--- src/rtl/agm_read_unpacker.sv ---
// Read side of the asymmetric dual-port buffer: fetches 32-bit words from port B,
// absorbs the BRAM read latency and streams each word out as four bytes, lane 0 first.
module agm_read_unpacker #(
  parameter int ADDR_W = 9,
  parameter int WORD_W = 32,
  parameter int BYTE_W = 8,
  parameter int RD_LAT = 1
) (
  input  logic              Readclk,
  input  logic              reset,
  input  logic              Enrd,
  input  logic              avail,
  input  logic [WORD_W-1:0] doutb,
  output logic [ADDR_W-1:0] addrb,
  output logic              enb,
  output logic              rd_ack,
  output logic [BYTE_W-1:0] dout,
  output logic              dout_valid,
  input  logic              dout_ready,
  output logic              busy
);

  localparam int LANES  = WORD_W / BYTE_W;
  localparam int LANE_W = (LANES > 1) ? $clog2(LANES) : 1;
  localparam int LAT_W  = (RD_LAT > 1) ? $clog2(RD_LAT) : 1;

  typedef enum logic [1:0] {
    IDLE,
    FETCH,
    WAIT,
    EMIT
  } state_t;

  state_t                         state;
  state_t                         state_next;
  logic [LAT_W-1:0]               lat_cnt;
  logic [LANE_W-1:0]              lane_idx;
  logic [LANE_W-1:0]              lane_next;
  logic [LANES-1:0][BYTE_W-1:0]   word_q;
  logic                           accept;
  logic                           last_lane;
  logic                           start_fetch;

  assign accept      = dout_valid && dout_ready;
  assign last_lane   = (lane_idx == LANE_W'(LANES - 1));
  assign lane_next   = lane_idx + 1'b1;
  // Empty guard: a fetch is only ever started when a whole word is waiting.
  assign start_fetch = Enrd && avail;
  assign busy        = (state != IDLE);

  // NOTE: sequential state uses non-blocking assignments so every register
  // samples the pre-edge values of its neighbours, regardless of block order.
  always_ff @(posedge Readclk or negedge reset) begin
    if (!reset) begin
      state <= IDLE;
    end else begin
      state <= state_next;
    end
  end

  // NOTE: every output of this block gets a default before the case statement,
  // so no path leaves a signal unassigned and no latch is inferred.
  always_comb begin
    state_next = state;
    enb        = 1'b0;
    rd_ack     = 1'b0;
    case (state)
      IDLE: begin
        if (start_fetch) state_next = FETCH;
      end
      FETCH: begin
        enb        = 1'b1;
        rd_ack     = 1'b1;
        state_next = WAIT;
      end
      WAIT: begin
        if (lat_cnt == '0) state_next = EMIT;
      end
      EMIT: begin
        if (accept && last_lane) state_next = start_fetch ? FETCH : IDLE;
      end
      default: state_next = IDLE;
    endcase
  end

  always_ff @(posedge Readclk or negedge reset) begin
    if (!reset) begin
      addrb      <= '0;
      lat_cnt    <= '0;
      lane_idx   <= '0;
      word_q     <= '0;
      dout       <= '0;
      dout_valid <= 1'b0;
    end else begin
      case (state)
        FETCH: begin
          addrb   <= addrb + 1'b1;
          lat_cnt <= LAT_W'(RD_LAT - 1);
        end
        WAIT: begin
          if (lat_cnt == '0) begin
            // doutb is only trusted on this edge; lane 0 is presented straight away.
            word_q     <= doutb;
            lane_idx   <= '0;
            dout       <= doutb[BYTE_W-1:0];
            dout_valid <= 1'b1;
          end else begin
            lat_cnt <= lat_cnt - 1'b1;
          end
        end
        EMIT: begin
          if (accept) begin
            if (last_lane) begin
              lane_idx   <= '0;
              dout_valid <= 1'b0;
            end else begin
              lane_idx <= lane_next;
              dout     <= word_q[lane_next];
            end
          end
        end
        default: ;
      endcase
    end
  end

endmodule

--- config.mk ---
export PLATFORM = asap7
export DESIGN_NAME = agm_read_unpacker
export DESIGN_NICKNAME = d
export VERILOG_FILES = /design/src/rtl/agm_read_unpacker.sv
export SDC_FILE = /design/constraint.sdc
export NUM_CORES = 1
export LEC_CHECK = 0
export BUFFER_PORTS_ARGS = -buffer_cell BUFx4_ASAP7_75t_R
export CAP_MARGIN = 20
export CORE_ASPECT_RATIO = 0.7
export CORE_MARGIN = 1
export CORE_UTILIZATION = 25
export CORNER = TC
export DETAILED_ROUTE_END_ITERATION = 10
export SLEW_MARGIN = 20
export SYNTH_ARGS = -nofsm -noshare
export SYNTH_HDL_FRONTEND = slang
export SYNTH_SLANG_ARGS = --single-unit
--- constraint.sdc ---
# times in ps, capacitances in fF
create_clock -name Readclk -period 480 [get_ports Readclk]
set_clock_uncertainty 20 [all_clocks]
set_input_delay 96 -clock Readclk [delete_from_list [all_inputs] [get_ports Readclk]]
set_output_delay 96 -clock Readclk [all_outputs]
set_load 3 [all_outputs]
--- asap7_excerpts/config.mk ---
# From asap7/config.mk (excerpt)
# The design's config.mk overrides what is set with ?=.
export DONT_USE_CELLS          = *x1p*_ASAP7* *xp*_ASAP7*
export DONT_USE_CELLS          += SDF* ICG*
export PLACE_DENSITY ?= 0.60
export MIN_ROUTING_LAYER       ?= M2
export MIN_CLK_ROUTING_LAYER   ?= M4
export MAX_ROUTING_LAYER       ?= M7
--- asap7_excerpts/tech.lef ---
# From asap7/lef/asap7_tech_1x_201209.lef (excerpt)
LAYER M1
  TYPE ROUTING ;
  DIRECTION VERTICAL ;
  PITCH 0.036 ;
  WIDTH 0.018 ;
END M1
LAYER M2
  TYPE ROUTING ;
  DIRECTION HORIZONTAL ;
  WIDTH 0.018 ;
  PITCH 0.045 0.036 ;
END M2
LAYER M3
  TYPE ROUTING ;
  DIRECTION VERTICAL ;
  PITCH 0.036 ;
  WIDTH 0.018 ;
END M3
LAYER M4
  TYPE ROUTING ;
  DIRECTION HORIZONTAL ;
  PITCH 0.048 ;
  WIDTH 0.024 ;
END M4
LAYER M5
  TYPE ROUTING ;
  DIRECTION VERTICAL ;
  PITCH 0.048 ;
  WIDTH 0.024 ;
END M5
LAYER M6
  TYPE ROUTING ;
  DIRECTION HORIZONTAL ;
  PITCH 0.064 ;
  WIDTH 0.032 ;
END M6
LAYER M7
  TYPE ROUTING ;
  DIRECTION VERTICAL ;
  PITCH 0.064 ;
  WIDTH 0.032 ;
  TYPE ROUTING ;
  DIRECTION VERTICAL ;
END M7
# From asap7/lef/asap7sc7p5t_28_R_1x_220121a.lef (excerpt)
SITE asap7sc7p5t
  CLASS CORE ;
  SIZE 0.054 BY 0.270 ;
END asap7sc7p5t
--- asap7_excerpts/setRC.tcl ---
# From asap7/setRC.tcl (excerpt)
# kohm/um and fF/um, for estimates until the routed wires are extracted.
set_layer_rc -layer M2 -resistance 4.62311E-02 -capacitance 1.84542E-01
set_layer_rc -layer M3 -resistance 3.63251E-02 -capacitance 1.53955E-01
set_layer_rc -layer M4 -resistance 2.03083E-02 -capacitance 1.89434E-01
set_layer_rc -layer M5 -resistance 1.93005E-02 -capacitance 1.71593E-01
set_layer_rc -layer M6 -resistance 1.18619E-02 -capacitance 1.76146E-01
set_layer_rc -layer M7 -resistance 1.25311E-02 -capacitance 1.47030E-01
set_wire_rc -signal -resistance 3.23151E-02 -capacitance 1.73323E-01
set_wire_rc -clock -resistance 5.13971E-02 -capacitance 1.44549E-01
--- asap7_excerpts/cells.lib ---
/* Excerpt of the cell library that the flow read, with its values unchanged. It holds, for a
   selection of cell families, the type with the most instances after synthesis of the first run.
   Some cells of the worst setup path after layout of the first run are included. Some of that
   path's arcs have their delay table, with only the index points near the path's slews and loads.
   The other tables are samples, cut to their first index points. Units and nominal conditions, the
   same in each file, are given once. Everything else is left out. */
/* asap7/lib/NLDM/asap7sc7p5t_AO_RVT_TT_nldm_211120.lib.gz */
library (asap7sc7p5t_AO_RVT_TT_nldm_211120) {
  delay_model : table_lookup;
  capacitive_load_unit (1,ff);
  leakage_power_unit : "1pW";
  time_unit : "1ps";
  voltage_unit : "1V";
  nom_temperature : 25;
  nom_voltage : 0.7;
  operating_conditions (PVT_0P7V_25C) {
    process : 1;
    temperature : 25;
    voltage : 0.7;
  }
  cell (AO21x1_ASAP7_75t_R) {
    area : 0.08748;
    leakage_power () {
      value : 121.333;
    }
    pin (Y) {
      direction : output;
      function : "(A1 * A2) + (B)";
      max_capacitance : 46.08;
    }
    pin (A1) {
      direction : input;
      capacitance : 0.556025;
    }
    pin (A2) {
      direction : input;
      capacitance : 0.57002;
    }
    pin (B) {
      direction : input;
      capacitance : 0.570737;
    }
  }
}
/* asap7/lib/NLDM/asap7sc7p5t_INVBUF_RVT_TT_nldm_220122.lib.gz */
library (asap7sc7p5t_INVBUF_RVT_TT_nldm_211120) {
  lu_table_template (delay_template_7x7_x1) {
    variable_1 : input_net_transition;
    variable_2 : total_output_net_capacitance;
  }
  cell (BUFx3_ASAP7_75t_R) {
    area : 0.08748;
    pin (Y) {
      direction : output;
      function : "A";
      max_capacitance : 92.16;
      timing () {
        related_pin : "A";
        timing_sense : positive_unate;
        timing_type : combinational;
        cell_rise (delay_template_7x7_x1) {
          index_1 ("10, 20");
          index_2 ("11.52, 23.04, 46.08");
          values ( \
            "31.6066, 46.9681, 77.5072", \
            "34.7612, 50.1283, 80.6707" \
          );
        }
      }
    }
    pin (A) {
      direction : input;
      capacitance : 0.62959;
    }
  }
  cell (BUFx4_ASAP7_75t_R) {
    area : 0.10206;
    pin (Y) {
      direction : output;
      function : "A";
      max_capacitance : 184.32;
      timing () {
        related_pin : "A";
        timing_sense : positive_unate;
        timing_type : combinational;
        cell_fall (delay_template_7x7_x1) {
          index_1 ("10, 20");
          index_2 ("2.88, 5.76");
          values ( \
            "27.8941, 31.5193", \
            "31.4725, 35.1102" \
          );
        }
      }
    }
    pin (A) {
      direction : input;
      capacitance : 0.538751;
    }
  }
  cell (INVx1_ASAP7_75t_R) {
    area : 0.04374;
    leakage_power () {
      value : 51.1588;
    }
    pin (Y) {
      direction : output;
      function : "!A";
      max_capacitance : 46.08;
      timing () {
        related_pin : "A";
        timing_sense : negative_unate;
        timing_type : combinational;
        cell_fall (delay_template_7x7_x1) {
          index_1 ("20, 40, 80");
          index_2 ("0.72, 1.44, 2.88, 5.76");
          values ( \
            "10.1061, 13.3743, 18.4017, 27.697", \
            "13.269, 17.8226, 24.5832, 35.049", \
            "17.3575, 23.7179, 33.1966, 47.1425" \
          );
        }
      }
    }
    pin (A) {
      direction : input;
      capacitance : 0.619928;
    }
  }
}
/* asap7/lib/NLDM/asap7sc7p5t_SEQ_RVT_TT_nldm_220123.lib */
library (asap7sc7p5t_SEQ_RVT_TT_nldm_220123) {
  lu_table_template (delay_template_7x7) {
    variable_1 : input_net_transition;
    variable_2 : total_output_net_capacitance;
  }
  power_lut_template (passive_power_template_7x1) {
    variable_1 : input_transition_time;
  }
  cell (DFFASRHQNx1_ASAP7_75t_R) {
    area : 0.37908;
    leakage_power () {
      value : 288.555;
    }
    pin (QN) {
      direction : output;
      function : "IQN";
      max_capacitance : 46.08;
      timing () {
        related_pin : "CLK";
        timing_sense : non_unate;
        timing_type : rising_edge;
        cell_rise (delay_template_7x7) {
          index_1 ("20, 40, 80");
          index_2 ("0.72, 1.44");
          values ( \
            "56.3661, 61.5683", \
            "61.9452, 67.1315", \
            "69.8395, 75.034" \
          );
        }
      }
    }
    pin (CLK) {
      direction : input;
      capacitance : 0.462899;
      internal_power () {
        when : "(!D * !RESETN * !SETN * !QN)";
        rise_power (passive_power_template_7x1) {
          index_1 ("5, 10");
          values ( \
            "0.267014, 0.264108" \
          );
        }
      }
    }
    pin (D) {
      direction : input;
      capacitance : 0.561679;
    }
    pin (RESETN) {
      direction : input;
      capacitance : 0.73979;
    }
    pin (SETN) {
      direction : input;
      capacitance : 1.07945;
    }
    ff (IQN,IQNN) {
      clear : "!SETN";
      clocked_on : "CLK";
      next_state : "!D";
      preset : "!RESETN";
    }
  }
}
/* asap7/lib/NLDM/asap7sc7p5t_SIMPLE_RVT_TT_nldm_211120.lib.gz */
library (asap7sc7p5t_SIMPLE_RVT_TT_nldm_211120) {
  lu_table_template (delay_template_7x7_x1) {
    variable_1 : input_net_transition;
    variable_2 : total_output_net_capacitance;
  }
  cell (NAND2x1_ASAP7_75t_R) {
    area : 0.08748;
    pin (Y) {
      direction : output;
      function : "(!A) + (!B)";
      max_capacitance : 46.08;
      timing () {
        related_pin : "A";
        timing_sense : negative_unate;
        timing_type : combinational;
        cell_rise (delay_template_7x7_x1) {
          index_1 ("40, 80, 160");
          index_2 ("1.44, 2.88");
          values ( \
            "25.3203, 32.1452", \
            "34.8475, 43.9521", \
            "48.1528, 60.5689" \
          );
        }
      }
    }
    pin (A) {
      direction : input;
      capacitance : 0.990183;
    }
    pin (B) {
      direction : input;
      capacitance : 0.990331;
    }
  }
}
**Word level (Yosys, flattened, before mapping)**

Cells that the tools add are included.

- Register bits after elaboration: 55
- Output and inout bits: 21

- Reduce and logical (&&, ||, !) cells: 12
- Bitwise operators: 1
- Magnitude comparators: 1
- Multiplexer cells: 22
- Eq/ne operators: 10
- Add/sub/neg operators: 3

Operator list:

| operator | number |
|---|---|
| $mux W8 | 4 |
| $bmux W8 S2 | 1 |
| $pmux W8 S2 | 1 |
| $mux W2 | 6 |
| $ne A2 B2 Y1 const B | 6 |
| $add A9 B1 Y9 const B | 1 |
| $pmux W2 S4 | 1 |
| $reduce_and A4 Y1 | 2 |
| $eq A2 B2 Y1 const B | 3 |
| $mux W1 | 6 |
| $reduce_and A3 Y1 | 2 |
| $reduce_bool A2 Y1 | 3 |
| $pmux W1 S2 | 2 |
| $pmux W2 S2 | 1 |
| $logic_and A1 B1 Y1 | 3 |
| $lt A2 B3 Y1 const B | 1 |
| $add A2 B1 Y2 const B | 1 |
| $eq A2 B1 Y1 const B | 1 |
| $logic_not A2 Y1 | 1 |
| $reduce_and A2 Y1 | 1 |
| $not A1 Y1 | 1 |
| $sub A1 B1 Y1 const B | 1 |

**Depth between registers and ports, before layout**

Gate-level depths: netlist of the first run.

- Word-level depth: 6
- Gate-level depth with buffers: 6

**Least setup slack after synthesis of the first run**

OpenSTA, ideal clock, no wires.

- Kind: reg-to-output
- Start point: register state[0]
- End point: output rd_ack
- Stages on the path, launching flop included: 7
- Data arrival time: 203.7 ps
- Slack: 160.3 ps
- Cell sequence: DFFASRHQNx1 BUFx2 BUFx3 INVx1 NAND2x1 INVx1 BUFx2

- Longest elaborated chain between the ends: 2

Ends and longest elaborated chain:

| element | line | RTL |
|---|---|---|
| start, declared | 34 | `state_t state;` |
| start signal, assigned | 57 | `state <= state_next;` |
| $eq A2 B1 Y1 | - |  |
| $mux W1 | - |  |
| end, declared | 16 | `output logic rd_ack,` |

No other way between the ends.

**Worst setup path in the final report of the first run**

- Start point: register state[0]
- End point: output enb

- Longest elaborated chain between the ends: 2

Ends and longest elaborated chain:

| element | line | RTL |
|---|---|---|
| $eq A2 B1 Y1 | 67 | `case (state)` |
| $mux W1 | 67 |  |
| end, declared | 15 | `output logic enb,` |

No other way between the ends.

**Use of the excerpt's cells after synthesis of the first run**

Cells by type:

| cell | number | area of all instances (um^2) |
|---|---|---|
| DFFASRHQNx1 | 53 | 20.091 |
| INVx1 | 30 | 1.312 |
| AO21x1 | 28 | 2.449 |
| NAND2x1 | 18 | 1.575 |
| BUFx3 | 7 | 0.612 |
| types not in the excerpt (27) | 130 | 13.647 |
| total | 266 | 39.687 |

**Worst setup path after layout of the first run, arc by arc**

Loads are pin plus wire capacitance. Wire resistance can move a delay away from a plain table lookup.

- Kind: reg-to-output
- Launch clock arrival: 58.7 ps

Arc by arc:

| cell | arc | edge in and out | input wire delay (ps) | input slew (ps) | fanout | output load (fF) | cell delay (ps) | output arrival (ps) |
|---|---|---|---|---|---|---|---|---|
| DFFASRHQNx1 | CLK->QN | rise->rise | 0.0 | 28.4 | 1 | 0.64 | 58.1 | 116.8 |
| BUFx3 | A->Y | rise->rise | 0.0 | 17.8 | 16 | 13.26 | 34.5 | 151.3 |
| INVx1 | A->Y | rise->fall | 3.7 | 47.4 | 6 | 4.45 | 32.1 | 187.1 |
| NAND2x1 | A->Y | fall->rise | 0.3 | 41.1 | 3 | 2.58 | 30.9 | 218.3 |
| INVx1 | A->Y | rise->fall | 0.4 | 41.1 | 2 | 1.16 | 16.1 | 234.8 |
| BUFx4 | A->Y | fall->fall | 0.1 | 17.7 | 1 | 3.20 | 30.9 | 265.8 |

- Data arrival time: 266.2 ps
- Data required time: 364.0 ps
- Slack: 97.8 ps

==> impl_summary.txt, run 1 <==
----------------------------------------------------
[Global route]
  Aggregate global routing overflow ... 0
  Via count of the first global-routing pass ... 2,586
  Wire length of the first global-routing pass ... 1371 µm
  Total track usage ... 0.05045
  Maximum number of pins on one net before global-route repair ... 54

[CTS]
  Postcts setup bufs ... 0
  Number of H-tree branching levels ... 2
  Clock input transition at the sequential cells of the worst setup and hold paths ... between 20 and 30 ps
  Number of hold buffers added after cts ... 0
  Clock Root Buffer ... BUFx4
  Number of buffers created by CTS ... 5
  CTS Sinks ... 53
  Skew-Pair Late Insertion Delay ... around 60 ps
  CTS tree ... done
  PostCTS Resize Cnt ... 0
  Clk buf depth ... 2

[Setup path]
  Path type of the worst setup path ... register to output pin
  Critical path's most frequent cell ... INVx1
  Critical-path cell list ... BUFx3 > INVx1 > NAND2x1 > INVx1 > BUFx4
  Delay of the slowest cell on the worst path ... 58 ps
  Kind of start point of the critical path ... register
  Arrival time worst endpoint ... around 270 ps
  Data required time of the worst path ... 364 ps
  Worst Reg-to-Reg Cells ... 3
  Cell at the slowest stage of the critical path ... DFFASRHQNx1
  Maximum fanout count along the critical path ... 16
  Worst Setup End Kind ... output pin

[STA]
  F_max ... 2616 MHz
  Worst slew margin relative to its limit ... 0.4148
  Number of max-slew violations in the final report ... 0
  Minimum period implied by the final worst setup slack ... 382.2 ps
  RSZ-0062 raised after global routing ... no
  Worst-Margin Slew ... 187.2 ps
  Setup violation total in the final timing report ... 0
  Period Utilization, post-route ... 0.7962
  Number of hold violations in the final report ... 0
  Setup tns final ... 0 ps
  Min setup slack post-route ... 97.81 ps

[Detailed routing]
  Routed length on M3 ... 378 µm
  Count of TritonRoute iterations in the first routing pass ... 3
  Routed WL per cell ... 1.995 µm
  Remaining routing DRC violations ... 0
  M2 WL ... between 300 and 400 µm
  Wirelength, routed ... 882 µm
  Number of violations reported at the end of detailed-routing iteration 0 ... 36
  Routed Antenna Nets ... 0
  Total number of vias ... 2,798
  Number of vias per cell after detailed routing ... 6.330
  Highest metal layer with signal wires ... M5
  Routed length on M4 ... 89 µm

[Die]
  Die Y ... between 10 and 15 µm
  Placeable core region ... 154.0 µm²
  Number of placement rows ... 38
  Starting density of the core ... 0.2577
  DIE WIDTH ... ~17 µm
  Number of top-level pins ... 58
  Overall die area ... 213.9 µm²

[Placed design]
  Total placed instance area ... around 50 µm²
  Detailed placer's ending HPWL ... 659.8 µm
  Worst slack, placed ... ~150 ps
  Final Wtd Congestion ... about 0.56
  Cell Count Post-Placement ... roughly 440
  Count of input and output buffers ... 57

[Finish]
  Antenna fix cells ... 0
  Total Nets Final ... 403
  Most frequent standard cell in the layout excluding fill and tap cells ... BUFx4
  End-of-flow core utilization ... 0.3210
  Area growth from synthesis to layout ... 24.58%
  Commonest cells after routing, fill and taps aside ... BUFx4 (62), DFFASRHQNx1 (53), TIEHIx1 (53), INVx1 (30), AO21x1 (28)
  Fraction of final layout cells sized beyond drive strength 1 ... 0.3005
  Final instance area ... 49.44 µm²
  Number of cells in the finished layout apart from fillers ... roughly 440

[Synthesis]
  Total of flip-flops plus latches after synthesis ... 53
  Commonest register cell after synthesis ... DFFASRHQNx1
  Part of the Yosys area used for sequential elements ... 0.5062
  Share of flip-flops with an asynchronous set or reset ... 1.000
  Average cell area after synthesis ... 0.1492 µm²
  Synth warn ... 1
  Area of the mapped netlist ... 39.69 µm²
  Count of unique library cells instantiated by Yosys ... 32
  Number of instances in the synthesized netlist ... between 200 and 300

[Pwr]
  Pwr Density ... 12,430 nW/µm²
  Pleak ... roughly 0.034 µW
  Worst IR drop on VDD ... 2489 µV

[Worst hold path]
  Class of the tightest hold or removal check ... input pin to async pin

[Outcome]
  Result of the run ... complete, no violations

[Job]
  Max Cap Viol ... 0

----------------------------------------------------
==> layout make-up <==
class	count	area (µm²)
clock buffers	6	0.6853
clock inverters	1	0.08748
fillers	745	104.6
inverters	31	1.385
multi-input cells	164	16.75
flip-flops and latches	53	20.09
well taps	76	2.216
tie cells	53	2.318
repair buffers	58	5.905
==> critical path, delay by kind of cell, from the launching register on <==
kind / cells / cell delay (ps)
buf+inv: 4 / 114
simple gates: 1 / 31
flops: 1 / 58
==> sequential cells by signal, indices dropped and copies added (netlist names) <==
| register | flops |
|---|---|
| dout_valid | 1 |
| state | 2 |
| lane_idx | 2 |
| word_q | 31 |
| addrb | 9 |
| dout | 8 |
==> metal layers <==
| metal | GRT usage | vias to the layer above |
|---|---|---|
| M1 | - | 1034 |
| M2 | 0.1343 | 1563 |
| M3 | 0.08476 | 168 |
| M4 | 0.01934 | 33 |
| M5 | 0.01206 | 0 |
| M6 | 0 | 0 |
| M7 | 0 | - |
==> power by group <==
| group | switching, µW | internal (µW) | total [µW] | leakage [µW] |
|---|---|---|---|---|
| Sequential | 48.0 | 201 | 249 | 0.00907 |
| Clock | 40.8 | 27.0 | 67.9 | 0.000938 |
| Combinational | 144 | 154 | 298 | 0.0235 |
| Total | 233 | 382 | 615 | 0.0335 |
==> logic make-up after synthesis <==
family,synth area share
other cells,0.001102
simple gates,0.2134
compound gates,0.1841
xor+xnor,0.02461
buf+inv,0.07054
flops,0.5062
==> Yosys cell counts (2+ instances only) <==
cell type    number  area [µm²]
AND2x2            5      0.4374
AND3x1            9      0.7873
INVx1            30       1.312
OA211x2           6      0.6998
XNOR2x2           5      0.8019
OR2x2             7      0.6124
BUFx3             7      0.6124
AO22x2            3      0.4374
AND4x1            5      0.5103
NAND2x1          18       1.575
AOI22x1           3      0.4374
OR3x1            20       1.750
DFFASRHQNx1      53       20.09
NOR2x1           21       1.837
OA21x2           12       1.225
BUFx2             9      0.6561
OR4x1             3      0.3062
OAI21x1           5      0.5832
OR5x1             2      0.2333
AO21x1           28       2.449
AO31x2            4      0.9331
==> path summary, 6_finish.rpt <==
path	from	end	slack, ps
worst max-delay path	state[0]	enb	98
worst min-delay path	reset	addrb[8]	30
worst max register to register	state[1]	word_q[29]	147
worst min register to register	dout[3]	dout[3]	37
max in group asynchronous	reset	dout[1]	361
min in group Readclk	dout[3]	dout[3]	37
==> per-stage QoR <==
step / hold slack, ps / power [µW]
after CTS: 37.26 / 617.3
after global routing: 33.86 / 637.9
final: 30.32 / 614.5
after detailed placement: 38.64 / 550.0
after global placement: 37.63 / 547.4
after floorplan: 35.17 / 492.9
Power figures use the tool's default switching activity.
==> run 2, diff against run 1 <==
ABC_AREA = 1   (was default)
clock period = 365 ps   (was 480 ps; I/O delays follow)
==> impl_summary.txt, run 2 <==
----------------------------------------------------
[Global route]
  Wire length of the first global-routing pass ... 1409 µm (+2.8%)
  Maximum number of pins on one net before global-route repair ... 54 (unchanged)
  Aggregate global routing overflow ... 0 (unchanged)
  GRT M4 Usage ... 0.02212 (+0.002776)
  Layer carrying the most global-route usage ... M2
  Total track usage ... 0.04959 (-0.0008600)
  Global-route M2 utilization ... 0.1323 (-0.001967)
  GRT M3 Usage ... 0.07912 (-0.005647)
  Via count of the first global-routing pass ... 2,723 (+5.3%)

[Finish]
  Most frequent standard cell in the layout excluding fill and tap cells ... BUFx4
  Register with the most flip-flops ... word_q
  Largest registers in the final layout ... word_q x31, addrb x9, dout x8
  Fraction of final layout cells sized beyond drive strength 1 ... 0.2402 (-0.06035)
  Commonest cells after routing, fill and taps aside ... BUFx4 (62), DFFASRHQNx1 (53), TIEHIx1 (53), NOR2x1 (47), AO21x1 (43)
  Area growth from synthesis to layout ... 25.51%
  Flip-flop count of the largest register after layout ... 31 (unchanged)
  Number of cells in the finished layout apart from fillers ... 488 (+10%)
  Total Nets Final ... 444 (+10%)
  Antenna fix cells ... 0 (unchanged)

[Die]
  Starting density of the core ... 0.2529 (-0.004803)
  Number of placement rows ... 40 (+5.3%)
  Placeable core region ... 168.0 µm² (+9.0%)
  Overall die area ... 226.8 µm² (+6.0%)
  Number of top-level pins ... 58 (unchanged)
  DIE WIDTH ... 17.58 µm (+3.0%)
  Die Y ... 12.91 µm (+2.9%)

[STA]
  Number of max-slew violations in the final report ... 0 (unchanged)
  Number of hold violations in the final report ... 0 (unchanged)
  Worst-Margin Slew ... 141.5 ps (-45.77 ps)
  Min setup slack post-route ... 22.45 ps (-75.36 ps)
  Minimum period implied by the final worst setup slack ... 342.6 ps
  Setup violation total in the final timing report ... 0 (unchanged)
  Setup tns final ... 0 ps (unchanged)
  RSZ-0062 raised after global routing ... no
  Worst slew margin relative to its limit ... 0.5579 (+0.1430)
  F_max ... 2919 MHz
  Period Utilization, post-route ... 0.9385

[Setup path]
  Arrival time worst endpoint ... 250 ps (-17 ps)
  Kind of start point of the critical path ... register
  Worst Setup End Kind ... output pin
  Delay of the slowest cell on the worst path ... 91 ps (+33 ps)
  Path type of the worst setup path ... register to output pin
  Cell at the slowest stage of the critical path ... DFFASRHQNx1
  Critical-path cell list ... INVx2 > NOR2x2 > BUFx4
  Maximum fanout count along the critical path ... 9 (-7)
  Data required time of the worst path ... 272 ps (-92 ps)

[Synthesis]
  Adder-Cell Fraction of Synth Area ... 0 (unchanged)
  Average cell area after synthesis ... 0.1430 µm² (-4.2%)
  Simple-gate portion of the synthesized area ... 0.2252 (+0.01175)
  Synth warn ... 1 (unchanged)
  Largest cells by area after synthesis ... DFFASRHQNx1 (47%), NOR2x1 (9.7%), AO21x1 (8.9%)
  Total of flip-flops plus latches after synthesis ... 53 (unchanged)
  Xor and xnor fraction of the mapped netlist area ... 0.02266 (-0.001957)
  Commonest register cell after synthesis ... DFFASRHQNx1
  Count of unique library cells instantiated by Yosys ... 26 (-19%)
  Area fraction in compound gates after synthesis ... 0.2091 (+0.02501)
  Part of the Yosys area used for sequential elements ... 0.4731 (-0.03319)
  Area of the mapped netlist ... 42.47 µm² (+7.0%)
  Library cell occupying the most area in the post-synthesis netlist ... DFFASRHQNx1
  Main combinational cell family by area after synthesis ... simple AND/OR/NAND/NOR gates
  Number of instances in the synthesized netlist ... 297 (+12%)
  List of most frequent post-synthesis cells ... DFFASRHQNx1 (53), NOR2x1 (47), AO21x1 (43)
  Most frequent cell after synthesis ... DFFASRHQNx1
  Share of flip-flops with an asynchronous set or reset ... 1.000 (unchanged)
  Area share of the largest cell type after synthesis ... 0.4731 (-0.03319)

[Detailed routing]
  Count of TritonRoute iterations in the first routing pass ... 2 (-1)
  Number of violations reported at the end of detailed-routing iteration 0 ... 74 (+110%)
  Routed Antenna Nets ... 0 (unchanged)
  Routed WL per cell ... 1.814 µm (-9.1%)
  Number of vias per cell after detailed routing ... 5.916 (-6.5%)
  Wirelength, routed ... 885 µm (+0.34%)
  Remaining routing DRC violations ... 0 (unchanged)
  Total number of vias ... 2,887 (+3.2%)

[CTS]
  Postcts setup bufs ... 0 (unchanged)
  Clock input transition at the sequential cells of the worst setup and hold paths ... 30 ps (about the same)
  CTS tree ... done
  Number of H-tree branching levels ... 2 (unchanged)
  Clk buf depth ... 2 (unchanged)
  Number of buffers created by CTS ... 5 (unchanged)
  Number of hold buffers added after cts ... 0 (unchanged)
  PostCTS Resize Cnt ... 0 (unchanged)
  CTS Sinks ... 53 (unchanged)
  Clock Root Buffer ... BUFx4
  Skew-Pair Late Insertion Delay ... 59 ps (about the same)

[Pwr]
  Worst IR drop on VDD ... 4439 µV (+78%)
  Pwr Density ... 18,520 nW/µm² (+49%)
  Pleak ... 0.03466 µW (+3.4%)
  Total Power ... 987.4 µW (+61%)

[Placed design]
  Detailed placer's ending HPWL ... 682.6 µm (+3.5%)
  Count of input and output buffers ... 57 (unchanged)
  Final Wtd Congestion ... 0.5443 (-3.3%)
  Cell Count Post-Placement ... 478 (+9.9%)
  Worst slack, placed ... 54.55 ps (-100.4 ps)

[Job]
  Max Cap Viol ... 0 (unchanged)

[Outcome]
  Result of the run ... complete, no violations

[Worst hold path]
  Class of the tightest hold or removal check ... input pin to async pin

----------------------------------------------------
[run 2: cell types whose count changed in the layout (fill, tap and decap cells not counted), sizes merged, moves of 8 or more]
cell / previous run / this run
AND3: 9 / 1
AO21: 28 / 43
AOI21: 0 / 24
BUF: 64 / 72
NAND2: 19 / 31
NOR2: 21 / 50
OA21: 12 / 1
OR3: 20 / 1
[run 2: kinds of logic (layout without fill, tap and decap cells)]
kind of cell | count (synthesis) | in the layout
other | 1 | 53
AOI/OAI and AO/OA | 85 | 85
xor gates and xnor gates | 6 | 6
DFF | 53 | 53
and+or+nand+nor | 101 | 101
buffers and inverters | 51 | 110
[run 2: path summary, 6_finish.rpt]
kind                            from         end  slack [ps]  cells past startpoint
hold / removal                 reset     dout[6]          13                      1
setup / recovery            state[1]      rd_ack          22                      3
min in group Readclk       doutb[21]  word_q[21]          16                      2
setup reg to reg            state[0]    state[0]          53                      6
hold reg to reg              dout[4]     dout[4]          46                      3
max in group asynchronous      reset  word_q[30]         274                      1
[run 2: power breakdown]
| group | leakage, µW | switching (µW) | internal (µW) |
|---|---|---|---|
| clock network | 0.00128 | 55.0 | 50.6 |
| registers | 0.00902 | 65.6 | 281 |
| logic | 0.0244 | 308 | 228 |
[run 2: stage by stage]
step / area, µm² / hold WS, ps / util
floorplan: 44.75 / 31.84 / -
global placement: 52.14 / 47.40 / 0.3104
detailed placement: 52.14 / 47.34 / 0.3104
CTS: 53.13 / 15.39 / 0.3163
global route: 53.30 / 12.78 / 0.3174
finish: 53.30 / 13.09 / 0.3174
[run 2: per-layer routing]
| metal | wire, µm | vias to the layer above |
|---|---|---|
| M1 | - | 1106 |
| M2 | 400 | 1594 |
| M3 | 359 | 151 |
| M4 | 91 | 36 |
| M5 | 33 | 0 |
| M6 | 0 | 0 |
| M7 | 0 | - |
[run 2: worst max-delay path: cells and delay by family, from the launching register on]
family	cells	cell delay [ps]
buffers and inverters	2	69
AND/OR/NAND/NOR	1	28
flip-flops	1	91
[run 2: final cells by class]
class,count,area [µm²]
tap,80,2.333
multi-input combinational,192,19.41
sequential,53,20.09
clock buffer,8,0.9914
tie,53,2.318
fill,784,114.7
inverter,38,1.677
timing repair buffer,64,6.488
